File: src/rtl/shift_rotate_seq.sv
// Iterative shift/rotate unit: one power-of-two stage per clock (SLL/SRL/SRA/ROR).
// Optional macro SHIFT_ROTATE_EARLY_DONE_EN ends SHIFT once no higher amount bits remain.
module shift_rotate_seq #(
  parameter int WIDTH = 8,
  parameter int AMT_W = 8
) (
  input  logic             clk_i,
  input  logic             reset_i,
  input  logic             start_i,
  input  logic [1:0]       mode_i,
  input  logic [WIDTH-1:0] data_in_i,
  input  logic [AMT_W-1:0] amt_i,
  output logic [WIDTH-1:0] data_out_o,
  output logic             busy_o,
  output logic             done_o
);
  localparam int STAGES = $clog2(WIDTH);
  localparam int K_W    = (STAGES > 1) ? $clog2(STAGES) : 1;

  localparam logic [1:0] M_SLL = 2'b00;
  localparam logic [1:0] M_SRL = 2'b01;
  localparam logic [1:0] M_SRA = 2'b10;
  localparam logic [1:0] M_ROR = 2'b11;

  typedef enum logic [1:0] {S_IDLE, S_SHIFT, S_DONE} state_t;

  state_t             state_q, state_d;
  logic [WIDTH-1:0]   work_q, work_d;
  logic [1:0]         mode_q, mode_d;
  logic [STAGES-1:0]  amt_q, amt_d;
  logic [K_W-1:0]     k_q, k_d;

  logic [31:0]        amt_ext;
  logic               ovf;
  logic [31:0]        sh;
  logic [WIDTH-1:0]   shifted;
  logic               last_stage;

  assign amt_ext = 32'(amt_i);
  // Rotates wrap, so only linear shifts can overflow past the operand width
  assign ovf     = (mode_i != M_ROR) && (amt_ext >= 32'(WIDTH));
  assign sh      = 32'd1 << k_q;

  always_comb begin
    shifted = work_q;
    case (mode_q)
      M_SLL:   shifted = work_q << sh;
      M_SRL:   shifted = work_q >> sh;
      M_SRA:   shifted = $signed(work_q) >>> sh;
      default: shifted = (work_q >> sh) | (work_q << (32'(WIDTH) - sh));
    endcase
  end

`ifdef SHIFT_ROTATE_EARLY_DONE_EN
  assign last_stage = (k_q == K_W'(STAGES - 1)) ||
                      ((32'(amt_q) >> (32'(k_q) + 32'd1)) == 32'd0);
`else
  assign last_stage = (k_q == K_W'(STAGES - 1));
`endif

  always_comb begin
    state_d = state_q;
    work_d  = work_q;
    mode_d  = mode_q;
    amt_d   = amt_q;
    k_d     = k_q;
    case (state_q)
      S_SHIFT: begin
        if (amt_q[k_q]) work_d = shifted;
        k_d = k_q + K_W'(1);
        if (last_stage) begin
          state_d = S_DONE;
          k_d     = '0;
        end
      end
      default: begin
        if (state_q == S_DONE) state_d = S_IDLE;
        if (start_i) begin
          state_d = S_SHIFT;
          mode_d  = mode_i;
          k_d     = '0;
          if (ovf) begin
            amt_d  = '0;
            work_d = (mode_i == M_SRA) ? {WIDTH{data_in_i[WIDTH-1]}} : '0;
          end else begin
            amt_d  = amt_ext[STAGES-1:0];
            work_d = data_in_i;
          end
        end
      end
    endcase
  end

  always_ff @(posedge clk_i) begin
    if (reset_i) begin
      state_q <= S_IDLE;
      work_q  <= '0;
      mode_q  <= '0;
      amt_q   <= '0;
      k_q     <= '0;
    end else begin
      state_q <= state_d;
      work_q  <= work_d;
      mode_q  <= mode_d;
      amt_q   <= amt_d;
      k_q     <= k_d;
    end
  end

  assign data_out_o = work_q;
  assign busy_o     = (state_q == S_SHIFT);
  assign done_o     = (state_q == S_DONE);

endmodule

File: config.mk
export PLATFORM = asap7
export DESIGN_NAME = shift_rotate_seq
export DESIGN_NICKNAME = d
export VERILOG_FILES = /design/src/rtl/shift_rotate_seq.sv
export SDC_FILE = /design/constraint.sdc
export NUM_CORES = 1
export LEC_CHECK = 0
export BUFFER_PORTS_ARGS = -buffer_cell BUFx2_ASAP7_75t_R
export CAP_MARGIN = 10
export CORE_MARGIN = 1
export CORE_UTILIZATION = 45
export CORNER = WC
export DETAILED_ROUTE_END_ITERATION = 16
export PLACE_DENSITY = 0.67
export REMOVE_ABC_BUFFERS = 1
export SLEW_MARGIN = 20
export SYNTH_ARGS = -nofsm -noshare
export SYNTH_HDL_FRONTEND = slang
export SYNTH_SLANG_ARGS = --single-unit
File: constraint.sdc
# times in ps, capacitances in fF
create_clock -name clk_i -period 960 [get_ports clk_i]
set_input_delay 48 -clock clk_i [delete_from_list [all_inputs] [get_ports clk_i]]
set_output_delay 48 -clock clk_i [all_outputs]
set_load 2 [all_outputs]
==> impl_results.md <==
* Crit-path cells: INVx2, AO211x2, AO31x2, OR5x1, AND4x1
* Status: completed
* RSZ-0062 raised after global routing: no
* Root buffer cell: BUFx2
* First-pass GRT wire length at roughly 830 um
* Placed cell count at between 200 and 300
* Setup Buffers After CTS at 0
* Vias in the first global route at ~1800
* PortBufs at 30
* Area share of the largest cell type after synthesis at around 20%
* Class of the worst hold path: in -> reg
* CP arrival at 532 ps
* Reg area at about 5.0 um2
* Clock Latency Late Sink at approximately 67 ps
* PnR worst setup slack at between 400 and 500 ps
* Largest net degree at the start of global routing at 38
* Ant. Diodes at 0
* Syn Inst Count at between 200 and 250
* Max Clock Freq at about 2000 MHz
* Syn avg cell area at about 0.11 um2
* DRT Pass-1 Iters at 4
* Via count at between 1500 and 2000
* WP buf/inv at 1
* CP required at roughly 1000 ps
* Final Hold Fails at 0
* Setup_tns at 0 ps
* Worst vdd ir at roughly 570 uV
* Core area at 51.2 um2
* Initial DRC Count at 87
* DR WL/cell at ~1.8 um
* Max-slew violations at 0
* Fin crit period at 485 ps
* Rows at 26
* Number of I/O pins at 31
* Delay-heaviest family, CP: flip-flops
* Pleak at 0.300 uW
* CP max-delay cell: DFFHQNx2
* Detailed Route WL at ~510 um
* Share of layout cells above drive strength 1 at about two fifths
* Max Cap Violations at 0
* Detailed Place HPWL at 391 um
* Synth warnings at 1
* DIE AREA at about 87 um2
* Period utilization at between 50% and 60%
* R2R Setup Slk at between 400 and 500 ps
* Slew margin rel. at about 34%
* Post-CTS Hold Buffers at 0
* Syn Std Cell Area at roughly 24 um2
* Syn-to-layout area delta at 6.22%
* CP max FO at 37
* # resized after CTS at 0
* Startpoint types: flop
* Worst Skew at ~5.6 ps
* Area leader, netlist: DFFHQNx1
* Sink Count at 17
* Post-synth cell types at 30
* Leading post-synthesis cells by cell area: DFFHQNx1 (21%), OA211x2 (9.2%), AO21x1 (6.5%), NAND2x1 (6.2%), OA21x2 (5.1%)
* Clock transition at path regs at 49 ps
* CP max stage delay at approximately 190 ps
* Nets at 250
* RePlAce Congestion at approximately 0.5
* Post-Layout Cell Count at 280
* Total chip power at around 49 uW
* Endpoints failing setup at 0
* Grt ovf at 0
* TritonCTS clock tree: built
* Multi-input logic area at between 15 and 20 um2
* DIE HEIGHT at roughly 9.3 um
* Initial Utilization at 47.2%
* Num CTS Buffers at 3
* Antenna Violating Nets Remaining at 0
* CTS H-tree depth at 1
* Kind of critical path: reg -> reg
* GRT Util Overall at 7.40%
* DRC viols at 0
* PwrDens at between 1500 and 2000 nW/um2
* Clock tree buffer depth at 2
* Pre-CTS setup slack at roughly 480 ps
* Synth Register Bits at 17
* Die width at around 9.3 um
* Vias/cell at approximately 7.0
* # fillers at roughly 300
* Worst Setup End Kind: flop
* Register area share after synthesis at around 21%
* Worst Tran Pin Value at between 200 and 250 ps
-- worst paths after layout --
path,to,depth (start not counted),start
worst min-delay path,state_q[1],3,start_i
worst max register to register,data_out_o[4],5,k_q[1]
worst min register to register,data_out_o[4],2,data_out_o[4]
worst max-delay path,data_out_o[4],5,k_q[1]
-- metal layers --
metal	share of wire, %	global-route usage [%]	vias up	routed length, um
M7	0	0	-	0
M6	0	0	0	0
M5	2.7	1.81	0	14
M4	11	2.44	17	57
M3	46	13.8	124	237
M2	39	18.0	1037	202
M1	-	-	783	-
-- power by group --
part | internal (uW) | leakage, uW | switching (uW) | total, uW
combinational | 9.80 | 0.250 | 9.63 | 19.7
clock | 3.30 | 0.00377 | 5.34 | 8.65
sequential | 18.2 | 0.0464 | 2.69 | 21.0
total | 31.3 | 0.300 | 17.7 | 49.3
-- cell usage after synthesis, drive strengths merged --
cell type	number
INV	28
BUF	24
OA211	19
AO21	18
NAND2	18
DFFHQN	17
NOR2	13
OR3	13
AND3	12
OA21	12
AND2	8
AND4	5
AO32	5
AOI211	4
OAI21	4
OR4	4
OR5	3
AO211	2
AOI21	2
OR2	2
AO221	1
AO31	1
AO33	1
NAND3	1
-- kinds of logic (layout without fill, tap and decap cells) --
logic type | Yosys count | after routing | synth area share [%]
AOI/OAI and AO/OA | 69 | 69 | 33.1
buffers and inverters | 52 | 63 | 16.3
DFF | 17 | 17 | 20.5
and+or+nand+nor | 79 | 79 | 30.1
-- tightest hold or removal path: cells and delay by family --
kind / cells / cell delay [ps]
buffers and inverters: 1 / 29
AO/OA/AOI/OAI: 1 / 15
AND/OR/NAND/NOR: 1 / 24
-- layout by cell type, fill, tap and decap left out, types with 5 or more instances in the layout --
cell      count
AND3x1       12
AO32x1        5
AND4x1        5
OA21x2       12
NAND2x1      17
OA211x2      19
DFFHQNx1     16
AO21x1       18
INVx1        22
NOR2x1       13
AND2x2        8
BUFx2        35
OR3x1        13
-- state kept, by name (all words and copies together) (netlist names) --
| signal | cells |
|---|---|
| amt_q | 3 |
| mode_q | 2 |
| state_q | 2 |
| data_out_o | 8 |
| k_q | 2 |
-- stage by stage --
step / hold WS (ps) / utilization, % / instance area (um2)
after floorplan: 62.8 / - / 21.5
after global placement: 101 / 49.5 / 25.3
after detailed placement: 101 / 49.5 / 25.3
after CTS: 20.9 / 50.1 / 25.6
after global routing: 18.2 / 50.1 / 25.6
final: 20.7 / 50.1 / 25.6
-- layout make-up --
cell class	count	area share, %
Tap cell	52	5.92
Sequential cell	17	19.4
Timing Repair Buffer	31	8.82
Clock buffer	4	1.14
Multi-Input combinational cell	148	59.5
Inverter	28	5.23
No activity file was read; power rests on OpenSTA's default activity.
